`src/rtl/player_sprite_ctrl.sv`:
```
// Player sprite: position/clamping, scan-window ROM addressing with one-cycle pixel alignment,
// and a lives/invincibility FSM (ALIVE -> INVINC -> ALIVE ... -> DEAD).
module player_sprite_ctrl #(
    parameter int          SPR_W     = 50,
    parameter int          SPR_H     = 50,
    parameter int          SCR_W     = 640,
    parameter int          SCR_H     = 480,
    parameter int          STEP      = 1,
    parameter int          LIVES     = 3,
    parameter int          INV_TICKS = 120,
    parameter logic [11:0] TRANSP    = 12'hFFF,
    parameter logic [11:0] BLINK_RGB = 12'h08F,
    parameter int          ADDR_W    = 12
) (
    input  logic              clk,
    input  logic              rst,
    input  logic              move_tick,
    input  logic [9:0]        x,
    input  logic [9:0]        y,
    input  logic [3:0]        direction,
    input  logic              boom,
    output logic [ADDR_W-1:0] rom_addr,
    input  logic [11:0]       rom_rgb,
    output logic [9:0]        p_x,
    output logic [9:0]        p_y,
    output logic              en,
    output logic [11:0]       rgb,
    output logic [3:0]        lives,
    output logic [1:0]        state,
    output logic              dead
);

    typedef enum logic [1:0] {
        StAlive  = 2'd0,
        StInvinc = 2'd1,
        StDead   = 2'd2
    } state_e;

    localparam logic [9:0]        X_MAX   = 10'(SCR_W - SPR_W);
    localparam logic [9:0]        Y_MAX   = 10'(SCR_H - SPR_H);
    localparam logic [9:0]        X_RST   = 10'(SCR_W / 2 - SPR_W / 2);
    localparam logic [9:0]        Y_RST   = 10'(SCR_H - SPR_H);
    localparam logic [9:0]        STEP_V  = 10'(STEP);
    localparam logic [10:0]       SPR_W_X = 11'(SPR_W);
    localparam logic [10:0]       SPR_H_X = 11'(SPR_H);
    localparam logic [ADDR_W-1:0] SPR_W_A = ADDR_W'(SPR_W);
    localparam logic [3:0]        LIVES_V = 4'(LIVES);
    localparam logic [7:0]        INV_V   = 8'(INV_TICKS);

    state_e      r_state;
    logic [7:0]  r_inv_cnt;
    logic        r_win_d;

    logic        w_up, w_down, w_left, w_right;
    logic [10:0] w_px_sum, w_py_sum;
    logic [9:0]  w_px_next, w_py_next;
    logic [9:0]  w_dx, w_dy;
    logic        w_win;

    // Opposing direction bits cancel on their axis.
    assign w_up    = direction[0] & ~direction[1];
    assign w_down  = direction[1] & ~direction[0];
    assign w_left  = direction[2] & ~direction[3];
    assign w_right = direction[3] & ~direction[2];

    assign w_px_sum = {1'b0, p_x} + {1'b0, STEP_V};
    assign w_py_sum = {1'b0, p_y} + {1'b0, STEP_V};

    always_comb begin
        w_px_next = p_x;
        w_py_next = p_y;
        if (w_left) begin
            w_px_next = (p_x >= STEP_V) ? p_x - STEP_V : 10'd0;
        end else if (w_right) begin
            w_px_next = (w_px_sum > {1'b0, X_MAX}) ? X_MAX : w_px_sum[9:0];
        end
        if (w_up) begin
            w_py_next = (p_y >= STEP_V) ? p_y - STEP_V : 10'd0;
        end else if (w_down) begin
            w_py_next = (w_py_sum > {1'b0, Y_MAX}) ? Y_MAX : w_py_sum[9:0];
        end
    end

    assign w_dx     = x - p_x;
    assign w_dy     = y - p_y;
    assign rom_addr = ADDR_W'(w_dy) * SPR_W_A + ADDR_W'(w_dx);

    assign w_win = (x >= p_x) && ({1'b0, x} < ({1'b0, p_x} + SPR_W_X)) &&
                   (y >= p_y) && ({1'b0, y} < ({1'b0, p_y} + SPR_H_X));

    // Position and window flag; movement sees the pre-transition FSM state.
    always_ff @(posedge clk or posedge rst) begin
        if (rst) begin
            p_x     <= X_RST;
            p_y     <= Y_RST;
            r_win_d <= 1'b0;
        end else begin
            if (move_tick && (r_state != StDead)) begin
                p_x <= w_px_next;
                p_y <= w_py_next;
            end
            r_win_d <= w_win;
        end
    end

    always_ff @(posedge clk or posedge rst) begin
        if (rst) begin
            r_state   <= StAlive;
            lives     <= LIVES_V;
            r_inv_cnt <= 8'd0;
        end else begin
            case (r_state)
                StAlive: begin
                    if (boom) begin
                        if (lives > 4'd1) begin
                            lives     <= lives - 4'd1;
                            r_inv_cnt <= INV_V;
                            r_state   <= StInvinc;
                        end else begin
                            lives   <= 4'd0;
                            r_state <= StDead;
                        end
                    end
                end
                StInvinc: begin
                    if (move_tick) begin
                        if (r_inv_cnt <= 8'd1) begin
                            r_inv_cnt <= 8'd0;
                            r_state   <= StAlive;
                        end else begin
                            r_inv_cnt <= r_inv_cnt - 8'd1;
                        end
                    end
                end
                StDead: r_state <= StDead;
                default: r_state <= StDead;
            endcase
        end
    end

    assign en    = r_win_d && (rom_rgb != TRANSP) && (r_state != StDead);
    assign rgb   = ((r_state == StInvinc) && r_inv_cnt[3]) ? BLINK_RGB : rom_rgb;
    assign state = r_state;
    assign dead  = (r_state == StDead);

endmodule

```
`config.mk`:
```
export PLATFORM = asap7
export DESIGN_NAME = player_sprite_ctrl
export DESIGN_NICKNAME = d
export VERILOG_FILES = /design/src/rtl/player_sprite_ctrl.sv
export SDC_FILE = /design/constraint.sdc
export NUM_CORES = 1
export LEC_CHECK = 0
export ABC_AREA = 1
export BUFFER_PORTS_ARGS = -buffer_cell BUFx2_ASAP7_75t_R
export CELL_PAD_IN_SITES_DETAIL_PLACEMENT = 1
export CELL_PAD_IN_SITES_GLOBAL_PLACEMENT = 1
export CORE_MARGIN = 1
export CORE_UTILIZATION = 29
export CORNER = BC
export DETAILED_ROUTE_END_ITERATION = 7
export HOLD_SLACK_MARGIN = 5.0
export PLACE_DENSITY = 0.62
export SLEW_MARGIN = 20
export SYNTH_ARGS = -nofsm -noshare
export SYNTH_HDL_FRONTEND = slang
export SYNTH_SLANG_ARGS = --single-unit
```
`constraint.sdc`:
```
# times in ps, capacitances in fF
create_clock -name clk -period 2020 [get_ports clk]
set_clock_uncertainty 20 [all_clocks]
set_input_delay 505 -clock clk [delete_from_list [all_inputs] [get_ports clk]]
set_output_delay 505 -clock clk [all_outputs]
set_load 1 [all_outputs]
```
`asap7_excerpts/config.mk`:
```
# Excerpt of asap7/config.mk
# The design's config.mk overrides what is set with ?=.
export DONT_USE_CELLS          = *x1p*_ASAP7* *xp*_ASAP7*
export DONT_USE_CELLS          += SDF* ICG*
export IO_PLACER_H             ?= M4
export IO_PLACER_V             ?= M5
export PLACE_DENSITY ?= 0.60
export MIN_ROUTING_LAYER       ?= M2
export MIN_CLK_ROUTING_LAYER   ?= M4
export MAX_ROUTING_LAYER       ?= M7
```
`asap7_excerpts/tech.lef`:
```
# Excerpt of asap7/lef/asap7_tech_1x_201209.lef
LAYER M1
  TYPE ROUTING ;
  DIRECTION VERTICAL ;
  PITCH 0.036 ;
  WIDTH 0.018 ;
END M1
LAYER M2
  TYPE ROUTING ;
  DIRECTION HORIZONTAL ;
  WIDTH 0.018 ;
  PITCH 0.045 0.036 ;
END M2
LAYER M3
  TYPE ROUTING ;
  DIRECTION VERTICAL ;
  PITCH 0.036 ;
  WIDTH 0.018 ;
END M3
LAYER M4
  TYPE ROUTING ;
  DIRECTION HORIZONTAL ;
  PITCH 0.048 ;
  WIDTH 0.024 ;
END M4
LAYER M5
  TYPE ROUTING ;
  DIRECTION VERTICAL ;
  PITCH 0.048 ;
  WIDTH 0.024 ;
END M5
LAYER M6
  TYPE ROUTING ;
  DIRECTION HORIZONTAL ;
  PITCH 0.064 ;
  WIDTH 0.032 ;
END M6
LAYER M7
  TYPE ROUTING ;
  DIRECTION VERTICAL ;
  PITCH 0.064 ;
  WIDTH 0.032 ;
  TYPE ROUTING ;
  DIRECTION VERTICAL ;
END M7
# Excerpt of asap7/lef/asap7sc7p5t_28_R_1x_220121a.lef
SITE asap7sc7p5t
  CLASS CORE ;
  SIZE 0.054 BY 0.270 ;
END asap7sc7p5t
```
`asap7_excerpts/setRC.tcl`:
```
# Excerpt of asap7/setRC.tcl
# Resistance in kohm and capacitance in fF, per um of wire. Final timing uses extracted values instead.
set_layer_rc -layer M2 -resistance 4.62311E-02 -capacitance 1.84542E-01
set_layer_rc -layer M3 -resistance 3.63251E-02 -capacitance 1.53955E-01
set_layer_rc -layer M4 -resistance 2.03083E-02 -capacitance 1.89434E-01
set_layer_rc -layer M5 -resistance 1.93005E-02 -capacitance 1.71593E-01
set_layer_rc -layer M6 -resistance 1.18619E-02 -capacitance 1.76146E-01
set_layer_rc -layer M7 -resistance 1.25311E-02 -capacitance 1.47030E-01
set_wire_rc -signal -resistance 3.23151E-02 -capacitance 1.73323E-01
set_wire_rc -clock -resistance 5.13971E-02 -capacitance 1.44549E-01
```
`asap7_excerpts/cells.lib`:
```
/* Parts of the Liberty data used for synthesis and timing (excerpt, values as in the source). It
   holds, for a selection of cell families, the type with the most total area after synthesis of the
   first run. Some cells of the worst setup path after layout of the first run are included. Some of
   that path's arcs have their delay table, with only the index points near the path's slews and
   loads. Of an arc's conditions, only those that set its delay on the path are kept. All files have
   the units and conditions of the first. Everything else is left out. */
/* asap7/lib/NLDM/asap7sc7p5t_AO_RVT_FF_nldm_211120.lib.gz */
library (asap7sc7p5t_AO_RVT_FF_nldm_211120) {
  delay_model : table_lookup;
  capacitive_load_unit (1,ff);
  leakage_power_unit : "1pW";
  time_unit : "1ps";
  voltage_unit : "1V";
  nom_temperature : 0;
  nom_voltage : 0.77;
  operating_conditions (PVT_0P77V_0C) {
    process : 1;
    temperature : 0;
    voltage : 0.77;
  }
  lu_table_template (delay_template_7x7_x1) {
    variable_1 : input_net_transition;
    variable_2 : total_output_net_capacitance;
  }
  cell (AOI21x1_ASAP7_75t_R) {
    area : 0.11664;
    pin (Y) {
      direction : output;
      function : "(!A1 * !B) + (!A2 * !B)";
      timing () {
        related_pin : "B";
        timing_sense : negative_unate;
        timing_type : combinational;
        when : "(A1 * !A2)";
        cell_fall (delay_template_7x7_x1) {
          index_1 ("10, 20, 40");
          index_2 ("1.44, 2.88, 5.76");
          values ( \
            "8.12205, 10.7903, 15.9704", \
            "10.2935, 13.6661, 19.081", \
            "13.1575, 17.6704, 24.6527" \
          );
        }
      }
    }
    pin (A1) {
      direction : input;
      capacitance : 1.23979;
      rise_capacitance : 1.22328;
      fall_capacitance : 1.23979;
    }
    pin (A2) {
      direction : input;
      capacitance : 1.08977;
      rise_capacitance : 1.08884;
      fall_capacitance : 1.08977;
    }
    pin (B) {
      direction : input;
      capacitance : 1.24162;
      rise_capacitance : 1.24162;
      fall_capacitance : 1.23913;
    }
  }
}
/* asap7/lib/NLDM/asap7sc7p5t_INVBUF_RVT_FF_nldm_220122.lib.gz */
library (asap7sc7p5t_INVBUF_RVT_FF_nldm_211120) {
  lu_table_template (delay_template_7x7_x1) {
    variable_1 : input_net_transition;
    variable_2 : total_output_net_capacitance;
  }
  cell (INVx1_ASAP7_75t_R) {
    area : 0.04374;
    pin (Y) {
      direction : output;
      function : "!A";
      timing () {
        related_pin : "A";
        timing_sense : negative_unate;
        timing_type : combinational;
        cell_rise (delay_template_7x7_x1) {
          index_1 ("10, 20, 40, 80, 160");
          index_2 ("0.72, 1.44, 2.88, 5.76");
          values ( \
            "6.61307, 8.77241, 12.5882, 20.1878", \
            "8.68634, 11.5546, 16.0743, 23.6779", \
            "11.5826, 15.3862, 21.4407, 30.6086", \
            "15.5679, 20.7902, 28.861, 41.2033", \
            "21.3729, 28.3053, 39.0587, 55.8996" \
          );
        }
      }
    }
    pin (A) {
      direction : input;
      capacitance : 0.683716;
      rise_capacitance : 0.683678;
      fall_capacitance : 0.683716;
    }
  }
}
/* asap7/lib/NLDM/asap7sc7p5t_OA_RVT_FF_nldm_211120.lib.gz */
library (asap7sc7p5t_OA_RVT_FF_nldm_211120) {
  lu_table_template (delay_template_7x7_x1) {
    variable_1 : input_net_transition;
    variable_2 : total_output_net_capacitance;
  }
  cell (OA21x2_ASAP7_75t_R) {
    area : 0.10206;
    pin (Y) {
      direction : output;
      function : "(A1 * B) + (A2 * B)";
      timing () {
        related_pin : "A2";
        timing_sense : positive_unate;
        timing_type : combinational;
        cell_fall (delay_template_7x7_x1) {
          index_1 ("10, 20, 40");
          index_2 ("1.44, 2.88");
          values ( \
            "18.2879, 20.7219", \
            "21.2878, 23.7336", \
            "25.9783, 28.526" \
          );
        }
      }
    }
    pin (A1) {
      direction : input;
      capacitance : 0.618357;
      rise_capacitance : 0.61012;
      fall_capacitance : 0.618357;
    }
    pin (A2) {
      direction : input;
      capacitance : 0.64849;
      rise_capacitance : 0.64849;
      fall_capacitance : 0.648421;
    }
    pin (B) {
      direction : input;
      capacitance : 0.636321;
      rise_capacitance : 0.636321;
      fall_capacitance : 0.629252;
    }
  }
}
/* asap7/lib/NLDM/asap7sc7p5t_SIMPLE_RVT_FF_nldm_211120.lib.gz */
library (asap7sc7p5t_SIMPLE_RVT_FF_nldm_250407) {
  lu_table_template (delay_template_7x7) {
    variable_1 : input_net_transition;
    variable_2 : total_output_net_capacitance;
  }
  cell (NAND2x1_ASAP7_75t_R) {
    area : 0.08748;
    cell_leakage_power : 73.0228;
    leakage_power () {
      value : 73.0228;
    }
    pin (Y) {
      direction : output;
      function : "(!A) + (!B)";
    }
    pin (A) {
      direction : input;
      capacitance : 1.07898;
      rise_capacitance : 1.07898;
      fall_capacitance : 1.04531;
    }
    pin (B) {
      direction : input;
      capacitance : 1.08055;
      rise_capacitance : 1.07894;
      fall_capacitance : 1.08055;
    }
  }
  cell (NAND3x1_ASAP7_75t_R) {
    area : 0.16038;
    pin (Y) {
      direction : output;
      function : "(!A) + (!B) + (!C)";
      timing () {
        related_pin : "C";
        timing_sense : negative_unate;
        timing_type : combinational;
        cell_rise (delay_template_7x7) {
          index_1 ("5, 10, 20");
          index_2 ("0.72, 1.44");
          values ( \
            "10.8829, 12.9302", \
            "12.5021, 14.5585", \
            "15.8824, 17.9823" \
          );
        }
      }
    }
    pin (A) {
      direction : input;
      capacitance : 1.42068;
      rise_capacitance : 1.41627;
      fall_capacitance : 1.42068;
    }
    pin (B) {
      direction : input;
      capacitance : 1.38196;
      rise_capacitance : 1.38196;
      fall_capacitance : 1.33708;
    }
    pin (C) {
      direction : input;
      capacitance : 1.33341;
      rise_capacitance : 1.33341;
      fall_capacitance : 1.28371;
    }
  }
  cell (NOR2x1_ASAP7_75t_R) {
    area : 0.08748;
    cell_leakage_power : 45.8729;
    leakage_power () {
      value : 45.8729;
    }
    pin (Y) {
      direction : output;
      function : "(!A * !B)";
      timing () {
        related_pin : "A";
        timing_sense : negative_unate;
        timing_type : combinational;
        cell_fall (delay_template_7x7) {
          index_1 ("10, 20, 40, 80");
          index_2 ("0.72, 1.44, 2.88, 5.76");
          values ( \
            "8.47459, 10.2766, 13.7406, 20.5226", \
            "10.7685, 13.0528, 16.8839, 23.7075", \
            "13.8616, 16.8677, 21.8466, 29.9675", \
            "18.0619, 21.9238, 28.4973, 39.1519" \
          );
        }
      }
    }
    pin (A) {
      direction : input;
      capacitance : 1.08944;
      rise_capacitance : 1.05275;
      fall_capacitance : 1.08944;
    }
    pin (B) {
      direction : input;
      capacitance : 1.10419;
      rise_capacitance : 1.10419;
      fall_capacitance : 1.10223;
    }
  }
  cell (XOR2x2_ASAP7_75t_R) {
    area : 0.16038;
    cell_leakage_power : 157.72;
    leakage_power () {
      value : 157.72;
    }
    pin (Y) {
      direction : output;
      function : "(A * !B) + (!A * B)";
      timing () {
        related_pin : "A";
        timing_sense : non_unate;
        timing_type : combinational;
        cell_rise (delay_template_7x7) {
          index_1 ("5, 10, 20");
          index_2 ("1.44, 2.88, 5.76");
          values ( \
            "23.4709, 26.0977, 30.5693", \
            "24.9618, 27.5928, 32.0635", \
            "27.5547, 30.1879, 34.6614" \
          );
        }
      }
    }
    pin (A) {
      direction : input;
      capacitance : 0.995826;
      rise_capacitance : 0.918719;
      fall_capacitance : 0.995826;
    }
    pin (B) {
      direction : input;
      capacitance : 1.08174;
      rise_capacitance : 1.08174;
      fall_capacitance : 1.0752;
    }
  }
}
/* asap7/lib/NLDM/asap7sc7p5t_SEQ_RVT_FF_nldm_220123.lib */
library (asap7sc7p5t_SEQ_RVT_FF_nldm_220123) {
  cell (DFFASRHQNx1_ASAP7_75t_R) {
    area : 0.37908;
    leakage_power () {
      value : 190.671;
    }
    pin (QN) {
      direction : output;
      function : "IQN";
    }
    pin (CLK) {
      direction : input;
      capacitance : 0.503152;
      rise_capacitance : 0.503152;
      fall_capacitance : 0.502958;
    }
    pin (D) {
      direction : input;
      capacitance : 0.623429;
      rise_capacitance : 0.623429;
      fall_capacitance : 0.620511;
    }
    pin (RESETN) {
      direction : input;
      capacitance : 0.802909;
      rise_capacitance : 0.802909;
      fall_capacitance : 0.800303;
    }
    pin (SETN) {
      direction : input;
      capacitance : 1.16446;
      rise_capacitance : 1.16211;
      fall_capacitance : 1.16446;
    }
    ff (IQN,IQNN) {
      clear : "!SETN";
      clocked_on : "CLK";
      next_state : "!D";
      preset : "!RESETN";
    }
  }
}
```
* Word-level counts from Yosys, hierarchy flattened
Cells that the tools add are included.
** Word-level totals
- Logic and storage cells :: 80
- Register bits :: 35
- Output and inout bits :: 52
- Input port bits :: 40
** Operators by class
- $lt $le $gt $ge :: 10
- $mul :: 1
- Reduce and logical (&&, ||, !) cells :: 16
- Bitwise gates (word level) :: 8
- Muxes and demuxes :: 20
- Add/subtract/negate cells :: 11
- Eq/ne operators :: 8
** Operators by type and width (number)
- 10-bit two-way mux :: 8
- 8-bit two-way mux :: 4
- 10-bit by 1-bit adder with 11-bit output, second input constant :: 2
- 10-bit by 6-bit adder with 11-bit output, second input constant :: 2
- 10-bit by 11-bit < comparator with 1-bit output :: 2
- 10-bit by 1-bit >= comparator with 1-bit output, second input constant :: 2
- 10-bit >= comparator :: 2
- 10-bit by 1-bit subtractor with 10-bit output, second input constant :: 2
- 10-bit subtractor :: 2
- 8-bit one-hot mux with 2 select lines :: 1
- 12-bit by 10-bit adder with 12-bit output :: 1
- 12-bit two-way mux :: 1
- 12-bit inequality test, second input constant :: 1
- 11-bit by 10-bit greater-than comparator with 1-bit output, second input constant :: 1
- 11-bit by 9-bit greater-than comparator with 1-bit output, second input constant :: 1
- 10-bit by 5-bit multiplier with 11-bit output, second input constant :: 1
- 2-bit inequality test, second input constant :: 5
- 8-bit by 1-bit less-or-equal comparator with 1-bit output, second input constant :: 1
- 2-bit two-way mux :: 4
- 8-bit by 1-bit subtractor with 8-bit output, second input constant :: 1
- 1-bit logical AND :: 7
- 2-bit AND reduction :: 3
- 2-bit nonzero test :: 3
- 1-bit AND :: 4
- other kinds (10) :: 13

* Longest topological paths before layout
Gate-level depths: netlist of the first run.
- Depth in word-level cells :: 5
- Mapped depth :: 23
- Gate-level depth less buffers :: 22

* Least setup slack after synthesis of the first run
OpenSTA, ideal clock, no wires.
- Path type :: in2out
- Start :: input port y[1]
- End :: output port rom_addr[11]
- Stages :: 20
- Path slack :: 538.6 ps
- Required time :: 1495.0 ps
- Arrival :: 956.4 ps
- Buffers on the path :: 1
- Cells stage by stage :: BUFx2 -> INVx1 -> FAx1 -> INVx1 -> NOR2x1 -> OA21x2 -> XOR2x2 -> XOR2x2 -> AOI21x1 -> FAx1 -> INVx1 -> AOI21x1 -> AOI21x1 -> FAx1 -> NOR2x1 -> INVx1 -> OAI21x1 -> NAND3x1 -> NAND2x1 -> XOR2x1
** Between the ends
- Cells in the longest elaborated chain, start to end :: 3
** RTL lines
- start: declaration :: line 19 : input logic [9:0] y,
- 10-bit subtractor :: line 85 : assign w_dy = y - p_y;
- 10-bit by 5-bit multiplier with 11-bit output :: line 86 : assign rom_addr = ADDR_W'(w_dy) * SPR_W_A + ADDR_W'(w_dx);
- 12-bit by 10-bit adder with 12-bit output :: line 86
- end: declaration :: line 22 : output logic [ADDR_W-1:0] rom_addr,
No other way between the ends.

* Worst setup path in the final report of the first run
Same ends and word-level chain as after synthesis.

* Cells and area after synthesis of the first run, for the excerpt's cell types
** Cells by type
- DFFASRHQNx1 :: number 35, area 13.268 um2
- XOR2x2 :: number 56, area 8.981 um2
- NOR2x1 :: number 75, area 6.561 um2
- NAND2x1 :: number 62, area 5.424 um2
- AOI21x1 :: number 45, area 5.249 um2
- INVx1 :: number 97, area 4.243 um2
- OA21x2 :: number 37, area 3.776 um2
- NAND3x1 :: number 9, area 1.443 um2
- types not in the excerpt (32) :: number 258, area 29.816 um2
- total :: number 674, area 78.761 um2

* Cell delays on the worst setup path of the routed design of the first run
Extracted parasitics: loads include the wires, and delays are computed at the effective capacitance, not at the whole load.
** Start of the path
- Path type :: in2out
- Arrival at the input port :: 505.0 ps
** Arcs
- BUFx2 :: pins A -> Y, transitions fall -> fall, input wire delay 0.0 ps, input slew 0.1 ps, fanout 5, load 5.68 fF, arc delay 17.6 ps, arrival at the output 522.6 ps
- INVx1 :: pins A -> Y, transitions fall -> rise, input wire delay 0.3 ps, input slew 17.8 ps, fanout 2, load 4.24 fF, arc delay 18.7 ps, arrival at the output 541.6 ps
- FAx1 :: pins A -> SN, transitions rise -> fall, input wire delay 0.4 ps, input slew 29.3 ps, fanout 3, load 4.27 fF, arc delay 74.8 ps, arrival at the output 616.8 ps
- INVx1 :: pins A -> Y, transitions fall -> rise, input wire delay 1.1 ps, input slew 88.4 ps, fanout 2, load 2.28 fF, arc delay 26.4 ps, arrival at the output 644.3 ps
- NOR2x1 :: pins A -> Y, transitions rise -> fall, input wire delay 0.1 ps, input slew 33.1 ps, fanout 2, load 1.84 fF, arc delay 16.8 ps, arrival at the output 661.2 ps
- OA21x2 :: pins A2 -> Y, transitions fall -> fall, input wire delay 0.1 ps, input slew 18.8 ps, fanout 1, load 1.11 fF, arc delay 20.3 ps, arrival at the output 681.6 ps
- XOR2x2 :: pins A -> Y, transitions fall -> rise, input wire delay 0.1 ps, input slew 7.4 ps, fanout 2, load 2.31 fF, arc delay 25.7 ps, arrival at the output 707.4 ps
- XOR2x2 :: pins A -> Y, transitions rise -> rise, input wire delay 0.2 ps, input slew 11.9 ps, fanout 3, load 3.88 fF, arc delay 29.5 ps, arrival at the output 737.1 ps
- AOI21x1 :: pins B -> Y, transitions rise -> fall, input wire delay 0.3 ps, input slew 16.7 ps, fanout 1, load 1.79 fF, arc delay 10.3 ps, arrival at the output 747.6 ps
- FAx1 :: pins CI -> SN, transitions fall -> rise, input wire delay 0.1 ps, input slew 14.6 ps, fanout 3, load 3.42 fF, arc delay 60.4 ps, arrival at the output 808.1 ps
- INVx1 :: pins A -> Y, transitions rise -> fall, input wire delay 0.4 ps, input slew 73.5 ps, fanout 2, load 2.61 fF, arc delay 21.7 ps, arrival at the output 830.3 ps
- AOI21x1 :: pins B -> Y, transitions fall -> rise, input wire delay 0.1 ps, input slew 28.6 ps, fanout 2, load 2.44 fF, arc delay 18.7 ps, arrival at the output 849.1 ps
- AOI21x1 :: pins B -> Y, transitions rise -> fall, input wire delay 0.1 ps, input slew 23.7 ps, fanout 1, load 2.38 fF, arc delay 13.0 ps, arrival at the output 862.3 ps
- FAx1 :: pins B -> CON, transitions fall -> rise, input wire delay 0.3 ps, input slew 17.1 ps, fanout 2, load 2.23 fF, arc delay 26.4 ps, arrival at the output 889.0 ps
- NOR2x1 :: pins A -> Y, transitions rise -> fall, input wire delay 0.1 ps, input slew 45.8 ps, fanout 3, load 3.66 fF, arc delay 25.0 ps, arrival at the output 914.1 ps
- INVx1 :: pins A -> Y, transitions fall -> rise, input wire delay 0.3 ps, input slew 30.4 ps, fanout 2, load 2.83 fF, arc delay 18.6 ps, arrival at the output 933.0 ps
- OAI21x1 :: pins B -> Y, transitions rise -> fall, input wire delay 0.2 ps, input slew 24.0 ps, fanout 1, load 1.50 fF, arc delay 12.5 ps, arrival at the output 945.7 ps
- NAND3x1 :: pins C -> Y, transitions fall -> rise, input wire delay 0.2 ps, input slew 14.9 ps, fanout 1, load 1.16 fF, arc delay 15.4 ps, arrival at the output 961.3 ps
- NAND2x1 :: pins B -> Y, transitions rise -> fall, input wire delay 0.1 ps, input slew 17.7 ps, fanout 1, load 1.76 fF, arc delay 10.3 ps, arrival at the output 971.6 ps
- XOR2x1 :: pins A -> Y, transitions fall -> fall, input wire delay 0.1 ps, input slew 13.5 ps, fanout 1, load 0.62 fF, arc delay 17.8 ps, arrival at the output 989.6 ps
- BUFx2 :: pins A -> Y, transitions fall -> fall, input wire delay 0.0 ps, input slew 10.6 ps, fanout 1, load 1.14 fF, arc delay 14.7 ps, arrival at the output 1004.4 ps
** End of the path
- Arrival :: 1004.5 ps
- Required time :: 1495.0 ps
- Path slack :: 490.5 ps

==> results of run 1 <==
-- routing by layer --
layer	part of all wire, %	wire length, um	track usage, %
M2	41	679	13.5
M6	0	0	0
M3	49	817	12.6
M5	3.1	51	1.43
M4	6.6	110	1.79
M7	0	0	0
-- cells in the final DEF, fill, tap and decap left out, types with 2 or more instances in the layout --
master       synthesis  routed
BUFx4                0       5
XNOR2x2              9       9
AND4x1               5       5
AND3x1              18      18
NAND2x1             62      62
MAJx2                3       3
XNOR2x1              5       5
NAND2x2              9       9
XOR2x1               4       4
NOR2x2               6       6
AO22x1               4       4
AOI21x1             45      45
INVx3                2       2
OR3x1                2       2
OA21x2              37      37
INVx1               97      97
AND2x2              35      35
NOR3x1               3       3
AO21x1              34      34
OAI21x1             42      42
NAND3x1              9       9
INVx2                9       9
BUFx2                9      91
OA22x2               6       6
DFFASRHQNx1         35      35
FAx1                15      15
TIEHIx1              1      35
AOI22x1             10      10
NOR2x1              75      75
XOR2x2              56      56
OAI22x1              3       3
OR2x2                5       5
-- worst paths after layout --
check | from | to | slack [ps]
worst max register to register | p_x[1] | r_win_d | 1698
min in group asynchronous | rst | lives[3] | 467
max in group asynchronous | rst | p_x[2] | 1457
worst max-delay path | y[1] | rom_addr[11] | 491
worst min-delay path | r_inv_cnt[4] | r_inv_cnt[4] | 23
worst min register to register | r_inv_cnt[4] | r_inv_cnt[4] | 23
-- registers in the layout (all words and copies together), names as in the netlist --
name,flops
p_x,10
p_y,10
r_inv_cnt,8
lives,4
state,2
r_win_d,1
-- area by class of cell --
class                           instances  area [um^2]  share of cell area, %
Clock buffer                            7        0.919                   1.03
Multi-Input combinational cell        508         58.3                   65.4
Tie cell                               35         1.53                   1.72
Inverter                              108         4.91                   5.51
Tap cell                              120         3.50                   3.93
Timing Repair Buffer                   92         6.72                   7.54
Sequential cell                        35         13.3                   14.9
-- logic make-up after synthesis --
logic type | after synthesis
DFF | 35
xor gates and xnor gates | 74
AOI/OAI and AO/OA | 183
other | 1
adders and majority gates | 18
buffers and inverters | 130
and+or+nand+nor | 233
-- through the flow --
step	setup slack [ps]	cell area, um^2	hold WS [ps]	cells	utilization (%)
6_report	491	89.1	22.9	905	33.5
5_1_grt	453	89.1	23.7	905	33.5
4_1_cts	476	89.1	22.9	905	33.5
3_5_place_dp	476	88.2	22.7	898	33.2
3_3_place_gp	486	88.2	22.7	898	33.2
2_1_floorplan	539	80.2	19.9	708	-
-- critical path: cells and delay by family --
kind / cells / cell delay [ps]
buffers and inverters: 6 / 118
AOI/OAI and AO/OA: 5 / 75
xor gates and xnor gates: 3 / 73
adders and majority gates: 3 / 162
and+or+nand+nor: 4 / 67
==> results.py, run 1 <==
metrics = {
    "setup_path": {
        "crit_arrival_ps": 1004,
        "worstSetupPathType": "primary input to primary output",
        "crit_path_cell_trace": "BUFx2 > INVx1 > FAx1 > INVx1 > NOR2x1 > OA21x2 > XOR2x2 > XOR2x2 > AOI21x1 > FAx1 > INVx1 > AOI21x1 > AOI21x1 > FAx1 > NOR2x1 > INVx1 > OAI21x1 > NAND3x1 > NAND2x1 > XOR2x1 > BUFx2",
        "start_kind": "primary input",
        "cp_slowest_cell": "FAx1",
        "cp_data_required_time_ps": 1495,
        "crit_path_max_fanout": 5,
        "critPathMostFrequentCell": "INVx1",
        "rr_worst_depth": 12,
        "max_stage_delay_ps": 75,
        "worstSetupEndpointType": "primary output",
    },
    "sta": {
        "tightestPinTransition_ps": 106,
        "relSlewSlack_pct": 66.9,
        "setup_tns_ps": 0,
        "timing.final.crit_share_pct": 75.7,
        "hold_viol": 0,
        "min_period_ps": 1529,
        "setup_viol": 0,
        "fmax_mhz": 654,
        "rsz0062_at_grt": "no",
        "maxSlewViolCount": 0,
    },
    "floorplan": {
        "coreArea_um2": 266,
        "fp.dieW_um": 18.5,
        "dieArea_um2": 341,
        "die_y_um": 18.5,
        "initial_core_util_pct": 29.6,
        "floorplan.rows": 60,
        "ios": 92,
    },
    "logic_synthesis": {
        "yosysUniqueCellTypes": 40,
        "synth-seq-cells": 35,
        "syn_area_um2": 78.8,
        "synthAdderAreaFrac_pct": 4.39,
        "synth_largest_area_cell": "DFFASRHQNx1",
        "yosysWarnings": 1,
        "ys.flop_type": "DFFASRHQNx1",
        "synth.avg_cell_area_um2": 0.117,
        "synth.top_cells.by_count": "INVx1 (97), NOR2x1 (75), NAND2x1 (62)",
        "yosysSeqAreaShare_pct": 16.8,
        "synth_area_leaders": "DFFASRHQNx1 (17%), XOR2x2 (11%), NOR2x1 (8.3%)",
        "synthSimpleGateAreaFrac_pct": 28.4,
        "synth_compound_area_share_pct": 26.0,
        "synth_xor_area_share_pct": 15.2,
        "synthCells": 674,
        "synth_top_area_share_pct": 16.8,
        "synth.most_common_cell": "INVx1",
        "synth_comb_area_leader": "simple AND/OR/NAND/NOR gates",
        "ys_async_sr_fraction_pct": 100,
    },
    "clock_network": {
        "holdBufCountCts": 0,
        "cts_setup_buffers": 0,
        "clk_path_buf_depth": 2,
        "clockRootBuffer": "BUFx4",
        "cts_inserted_buffers": 5,
        "numClockSinks": 35,
        "htreeDepth": 2,
        "clkLatencyLatePin_ps": 42,
        "cts.clk_slew.worst_paths_ps": 16,
        "ctsResizeCount": 0,
        "cts_tree": "done",
    },
    "worst_hold_path": {
        "min_path_type": "flip-flop to flip-flop",
        "hold_path_depth": 1,
    },
    "layout": {
        "nNetsFinal": 840,
        "diodes": 0,
        "area_delta_synth_final_pct": 13.2,
        "n_fill_cell": 1609,
        "drive_above_1_share_pct": 35.4,
    },
    "grt": {
        "grt_overflow": 0,
        "grt_pass1_vias": 5663,
        "grt_util_all_layers_pct": 6.04,
        "grt_max_degree": 36,
        "grt_pass1_wl_mm": 2.72,
    },
    "routing": {
        "dr.pass1.iters": 2,
        "wl_mm": 1.66,
        "viasPerCell": 6.24,
        "postRouteAntennaNets": 0,
        "drc": 0,
        "num_vias": 5649,
        "drt-initial-drc-count": 90,
        "drt-wirelength-per-cell_um": 1.83,
    },
    "placement": {
        "place_congestion": 0.543,
        "dp_hpwl_mm": 1.44,
        "portBuffers": 91,
    },
    "job": {
        "drv_cap": 0,
    },
    "run_status": {
        "status": "completed",
    },
}
Power of run 1 is not shown: default switching activity piles up to over one toggle a cycle in this logic, so the estimate is an artifact.
==> run 2: changes to the inputs <==
--- a/config.mk
+++ b/config.mk
@@ -14,7 +14,7 @@
 export CORNER = BC
 export DETAILED_ROUTE_END_ITERATION = 7
 export HOLD_SLACK_MARGIN = 5.0
-export PLACE_DENSITY = 0.62
+export PLACE_DENSITY = 0.64
 export SLEW_MARGIN = 20
 export SYNTH_ARGS = -nofsm -noshare
 export SYNTH_HDL_FRONTEND = slang
==> constraint.sdc (replaced) <==
# times in ps, capacitances in fF
create_clock -name clk -period 1220 [get_ports clk]
set_clock_uncertainty 20 [all_clocks]
set_input_delay 305 -clock clk [delete_from_list [all_inputs] [get_ports clk]]
set_output_delay 305 -clock clk [all_outputs]
set_load 1 [all_outputs]
==> results.py, run 2 (synthesized netlist as in run 1, its figures left out) <==
metrics = {
    "clock_network": {
        "holdBufCountCts": 0,
        "htreeDepth": 2,
        "cts_inserted_buffers": 5,
        "clockRootBuffer": "BUFx4",
        "numClockSinks": 35,
        "cts_setup_buffers": 0,
        "cts.clk_slew.worst_paths_ps": 16,
        "clkLatencyLatePin_ps": 42,
        "clk_path_buf_depth": 2,
        "cts_tree": "done",
        "ctsResizeCount": 0,
    },
    "setup_path": {
        "start_kind": "primary input",
        "crit_path_cell_trace": "BUFx2 > INVx1 > FAx1 > INVx1 > NOR2x1 > OA21x2 > XOR2x2 > XOR2x2 > AOI21x1 > FAx1 > INVx1 > AOI21x1 > AOI21x1 > FAx1 > NOR2x1 > INVx1 > OAI21x1 > NAND3x1 > NAND2x1 > XOR2x1 > BUFx2",
        "critical_path_buf_inv_count": 6,
        "crit_path_max_fanout": 5,
        "crit_path_start": "y[1]",
        "r2r_start": "p_x[1]",
        "worstSetupEndpointType": "primary output",
        "endpoint": "rom_addr[11]",
        "rr_worst_depth": 12,
        "r2r-end": "r_win_d",
        "reg2reg_slack_ps": 899,
        "crit_arrival_ps": 807,
        "cp.depth": 21,
        "cp_data_required_time_ps": 895,
        "max_stage_delay_ps": 75,
        "crit_family": "adder cells",
        "worstSetupPathType": "primary input to primary output",
        "critPathMostFrequentCell": "INVx1",
        "cp_slowest_cell": "FAx1",
    },
    "placement": {
        "place_congestion": 0.541,
        "portBuffers": 91,
        "dp.cells": 898,
        "dp_hpwl_mm": 1.42,
    },
    "floorplan": {
        "fp.dieW_um": 18.5,
        "initial_core_util_pct": 29.6,
        "dieArea_um2": 341,
        "floorplan.rows": 60,
        "die_y_um": 18.5,
        "coreArea_um2": 266,
        "ios": 92,
    },
    "layout": {
        "drive_above_1_share_pct": 35.5,
        "nNetsFinal": 840,
        "mostFrequentLayoutCells": "INVx1 (97), BUFx2 (92), NOR2x1 (75)",
        "instances_no_fill": 906,
        "diodes": 0,
        "fin_util_pct": 33.5,
        "area_delta_synth_final_pct": 13.2,
        "mostFrequentLayoutCell": "INVx1",
        "reg_top3": "p_x (10), p_y (10), r_inv_cnt (8)",
    },
    "routing": {
        "wl_mm": 1.66,
        "drt-wirelength-per-cell_um": 1.83,
        "viasPerCell": 6.27,
        "num_vias": 5685,
        "postRouteAntennaNets": 0,
        "drc": 0,
        "dr.pass1.iters": 2,
        "drt-initial-drc-count": 95,
    },
    "sta": {
        "timing.final.crit_share_pct": 92.8,
        "setup_viol": 0,
        "fmax_mhz": 884,
        "rsz0062_at_grt": "no",
        "relSlewSlack_pct": 65.5,
        "hold_viol": 0,
        "min_period_ps": 1132,
        "hold_ws_ps": 22.4,
        "tightestPinTransition_ps": 110,
        "maxSlewViolCount": 0,
        "setup_tns_ps": 0,
    },
    "grt": {
        "busiest_layer": "M2",
        "grt_util_m4_pct": 1.60,
        "grt_util_all_layers_pct": 5.98,
        "grt_pass1_vias": 5702,
        "grt_max_degree": 36,
        "use_m2_pct": 13.6,
        "grt_pass1_wl_mm": 2.72,
        "grt_overflow": 0,
        "grt_use_m3_pct": 12.4,
    },
    "run_status": {
        "status": "completed",
    },
    "worst_hold_path": {
        "min_path_type": "flip-flop to flip-flop",
    },
    "job": {
        "drv_cap": 0,
    },
}
-- run 2: per-stage QoR --
| stage | area (um^2) | setup slack [ps] |
|---|---|---|
| after CTS | 89.1 | 79.0 |
| after floorplan | 80.2 | 139 |
| after global placement | 88.2 | 85.1 |
| final | 89.1 | 88.4 |
| after detailed placement | 88.2 | 79.0 |
| after global routing | 89.1 | 56.4 |
-- run 2: worst min path at each step --
stage / start / to / slack (ps) / cells past startpoint
after CTS: r_inv_cnt[4] / r_inv_cnt[4] / 23 / 1
final: r_inv_cnt[4] / r_inv_cnt[4] / 22 / 1
after floorplan: r_inv_cnt[4] / r_inv_cnt[4] / 20 / 1
after global placement: r_inv_cnt[4] / r_inv_cnt[4] / 23 / 1
after global routing: r_inv_cnt[4] / r_inv_cnt[4] / 24 / 1
after detailed placement: r_inv_cnt[4] / r_inv_cnt[4] / 23 / 1
-- run 2: cell type report --
type,count,area [um^2]
clock buffers,8,0.933
fillers,1647,177
inverters,108,4.91
multi-input cells,508,58.3
flip-flops and latches,35,13.3
well taps,120,3.50
tie cells,35,1.53
repair buffers,92,6.72
-- run 2: per-layer routing --
metal  wire [um]  vias up  part of all wire [%]
M2           683     3170                    41
M3           829      175                    50
M5            47        0                   2.8
M4            98       46                   5.9
M6             0        0                     0
M1             -     2294                     -
M7             0        -                     0
Power of run 2 is left out for the same reason.
==> run 3: changes to the inputs <==
--- a/config.mk
+++ b/config.mk
@@ -14,7 +14,7 @@
 export CORNER = BC
 export DETAILED_ROUTE_END_ITERATION = 7
 export HOLD_SLACK_MARGIN = 5.0
-export PLACE_DENSITY = 0.64
+export PLACE_DENSITY = 0.62
 export SLEW_MARGIN = 20
 export SYNTH_ARGS = -nofsm -noshare
 export SYNTH_HDL_FRONTEND = slang
==> constraint.sdc (replaced) <==
# times in ps, capacitances in fF
create_clock -name clk -period 1170 [get_ports clk]
set_clock_uncertainty 20 [all_clocks]
set_input_delay 292.5 -clock clk [delete_from_list [all_inputs] [get_ports clk]]
set_output_delay 292.5 -clock clk [all_outputs]
set_load 1 [all_outputs]
==> results.py, run 3 (synthesized netlist as in run 1, its figures left out) <==
metrics = {
    "floorplan": {
        "floorplan.rows": 60,
        "coreArea_um2": 266,
        "dieArea_um2": 341,
        "ios": 92,
        "fp.dieW_um": 18.5,
        "initial_core_util_pct": 29.6,
        "die_y_um": 18.5,
    },
    "sta": {
        "setup_viol": 0,
        "min_period_ps": 1106,
        "fmax_mhz": 905,
        "rsz0062_at_grt": "no",
        "tightestPinTransition_ps": 101,
        "maxSlewViolCount": 0,
        "hold_viol": 0,
        "setup_tns_ps": 0,
        "fin_ws_ps": 64.5,
        "relSlewSlack_pct": 68.4,
        "timing.final.crit_share_pct": 94.5,
    },
    "layout": {
        "seq_area_um2": 13.3,
        "mostFrequentLayoutCell": "INVx1",
        "area_delta_synth_final_pct": 13.1,
        "diodes": 0,
        "n_fill_cell": 1648,
        "reg_top3": "p_x (10), p_y (10), r_inv_cnt (8)",
        "multiInputGateArea_um2": 58.3,
        "drive_above_1_share_pct": 35.5,
        "final_area_um2": 89.1,
        "mostFrequentLayoutCells": "INVx1 (97), BUFx2 (93), NOR2x1 (75)",
        "nNetsFinal": 840,
    },
    "setup_path": {
        "start_kind": "primary input",
        "r2r_start": "p_x[1]",
        "cp.depth": 21,
        "crit_path_start": "y[1]",
        "rr_worst_depth": 12,
        "worstSetupEndpointType": "primary output",
        "crit_path_cell_trace": "BUFx2 > INVx1 > FAx1 > INVx1 > NOR2x1 > OA21x2 > XOR2x2 > XOR2x2 > AOI21x1 > FAx1 > INVx1 > AOI21x1 > AOI21x1 > FAx1 > NOR2x1 > INVx1 > OAI21x1 > NAND3x1 > NAND2x1 > XOR2x1 > BUFx2",
        "critPathMostFrequentCell": "INVx1",
        "reg2reg_slack_ps": 847,
        "r2r-end": "r_win_d",
        "cp_slowest_cell": "FAx1",
        "critical_path_buf_inv_count": 6,
        "max_stage_delay_ps": 78,
        "cp_data_required_time_ps": 858,
        "crit_path_max_fanout": 5,
        "endpoint": "rom_addr[11]",
        "worstSetupPathType": "primary input to primary output",
        "crit_arrival_ps": 793,
        "crit_family": "adder cells",
    },
    "routing": {
        "drc": 0,
        "drt-initial-drc-count": 104,
        "num_vias": 5639,
        "wl_m2_um": 675,
        "dr_wl_m4_um": 110,
        "viasPerCell": 6.22,
        "wl_mm": 1.67,
        "routed-wl-m3_um": 827,
        "dr.pass1.iters": 3,
        "drt-wirelength-per-cell_um": 1.84,
        "postRouteAntennaNets": 0,
    },
    "placement": {
        "dp_hpwl_mm": 1.45,
        "dpl_worst_slack_ps": 56.6,
        "placed_area_um2": 88.2,
        "place_congestion": 0.536,
        "portBuffers": 91,
    },
    "clock_network": {
        "ctsResizeCount": 0,
        "holdBufCountCts": 0,
        "numClockSinks": 35,
        "clockRootBuffer": "BUFx4",
        "cts_setup_buffers": 0,
        "htreeDepth": 2,
        "clkLatencyLatePin_ps": 42,
        "cts.clk_slew.worst_paths_ps": 16,
        "clk_path_buf_depth": 2,
        "cts_inserted_buffers": 5,
        "cts_tree": "done",
    },
    "run_status": {
        "status": "completed",
    },
    "grt": {
        "grt_util_all_layers_pct": 6.00,
        "grt_max_degree": 36,
        "grt_pass1_vias": 5633,
        "grt_pass1_wl_mm": 2.69,
        "grt_overflow": 0,
    },
    "job": {
        "drv_cap": 0,
    },
    "worst_hold_path": {
        "min_path_type": "flip-flop to flip-flop",
    },
}
run 3: final cells by class:
type                            instances  area share [%]
Sequential cell                        35            14.9
Multi-Input combinational cell        508            65.4
Clock buffer                            8           0.998
Timing Repair Buffer                   92            7.54
Inverter                              108            5.51
Tie cell                               35            1.72
Tap cell                              120            3.93
run 3: worst register-to-register path, stage by stage (launching register included):
cell and delay [ps]:
DFFASRHQNx1 64, INVx1 36, FAx1 37, INVx1 17, FAx1 25, AND3x1 22, OA22x2 19, NAND2x1 8
AOI21x1 15, AOI21x1 13, OAI21x1 13, OAI21x1 12, NOR3x1 9
run 3: worst min-delay path by stage:
stage            startpoint           end  slack (ps)  depth (start not counted)
2_1_floorplan  r_inv_cnt[4]  r_inv_cnt[4]          20                          1
3_3_place_gp   r_inv_cnt[4]  r_inv_cnt[4]          22                          1
3_5_place_dp   r_inv_cnt[4]  r_inv_cnt[4]          22                          1
4_1_cts        r_inv_cnt[4]  r_inv_cnt[4]          23                          1
5_1_grt        r_inv_cnt[4]  r_inv_cnt[4]          25                          1
6_report       r_inv_cnt[4]  r_inv_cnt[4]          23                          1
run 3: layer usage:
metal  GRT usage (%)  up-vias  part of all wire [%]
M1                 -     2296                     -
M2              13.3     3135                    40
M5              1.55        0                   3.3
M7                 0        -                     0
M4              1.83       49                   6.6
M3              12.5      159                    50
M6                 0        0                     0
run 3: stage by stage:
step	std cells	util, %	hold WS [ps]
2_1_floorplan	708	-	19.9
3_5_place_dp	898	33.2	22.3
3_3_place_gp	898	33.2	22.5
4_1_cts	906	33.5	23.1
6_report	906	33.5	22.9
5_1_grt	906	33.5	24.6
Power of run 3 is left out for the same reason.
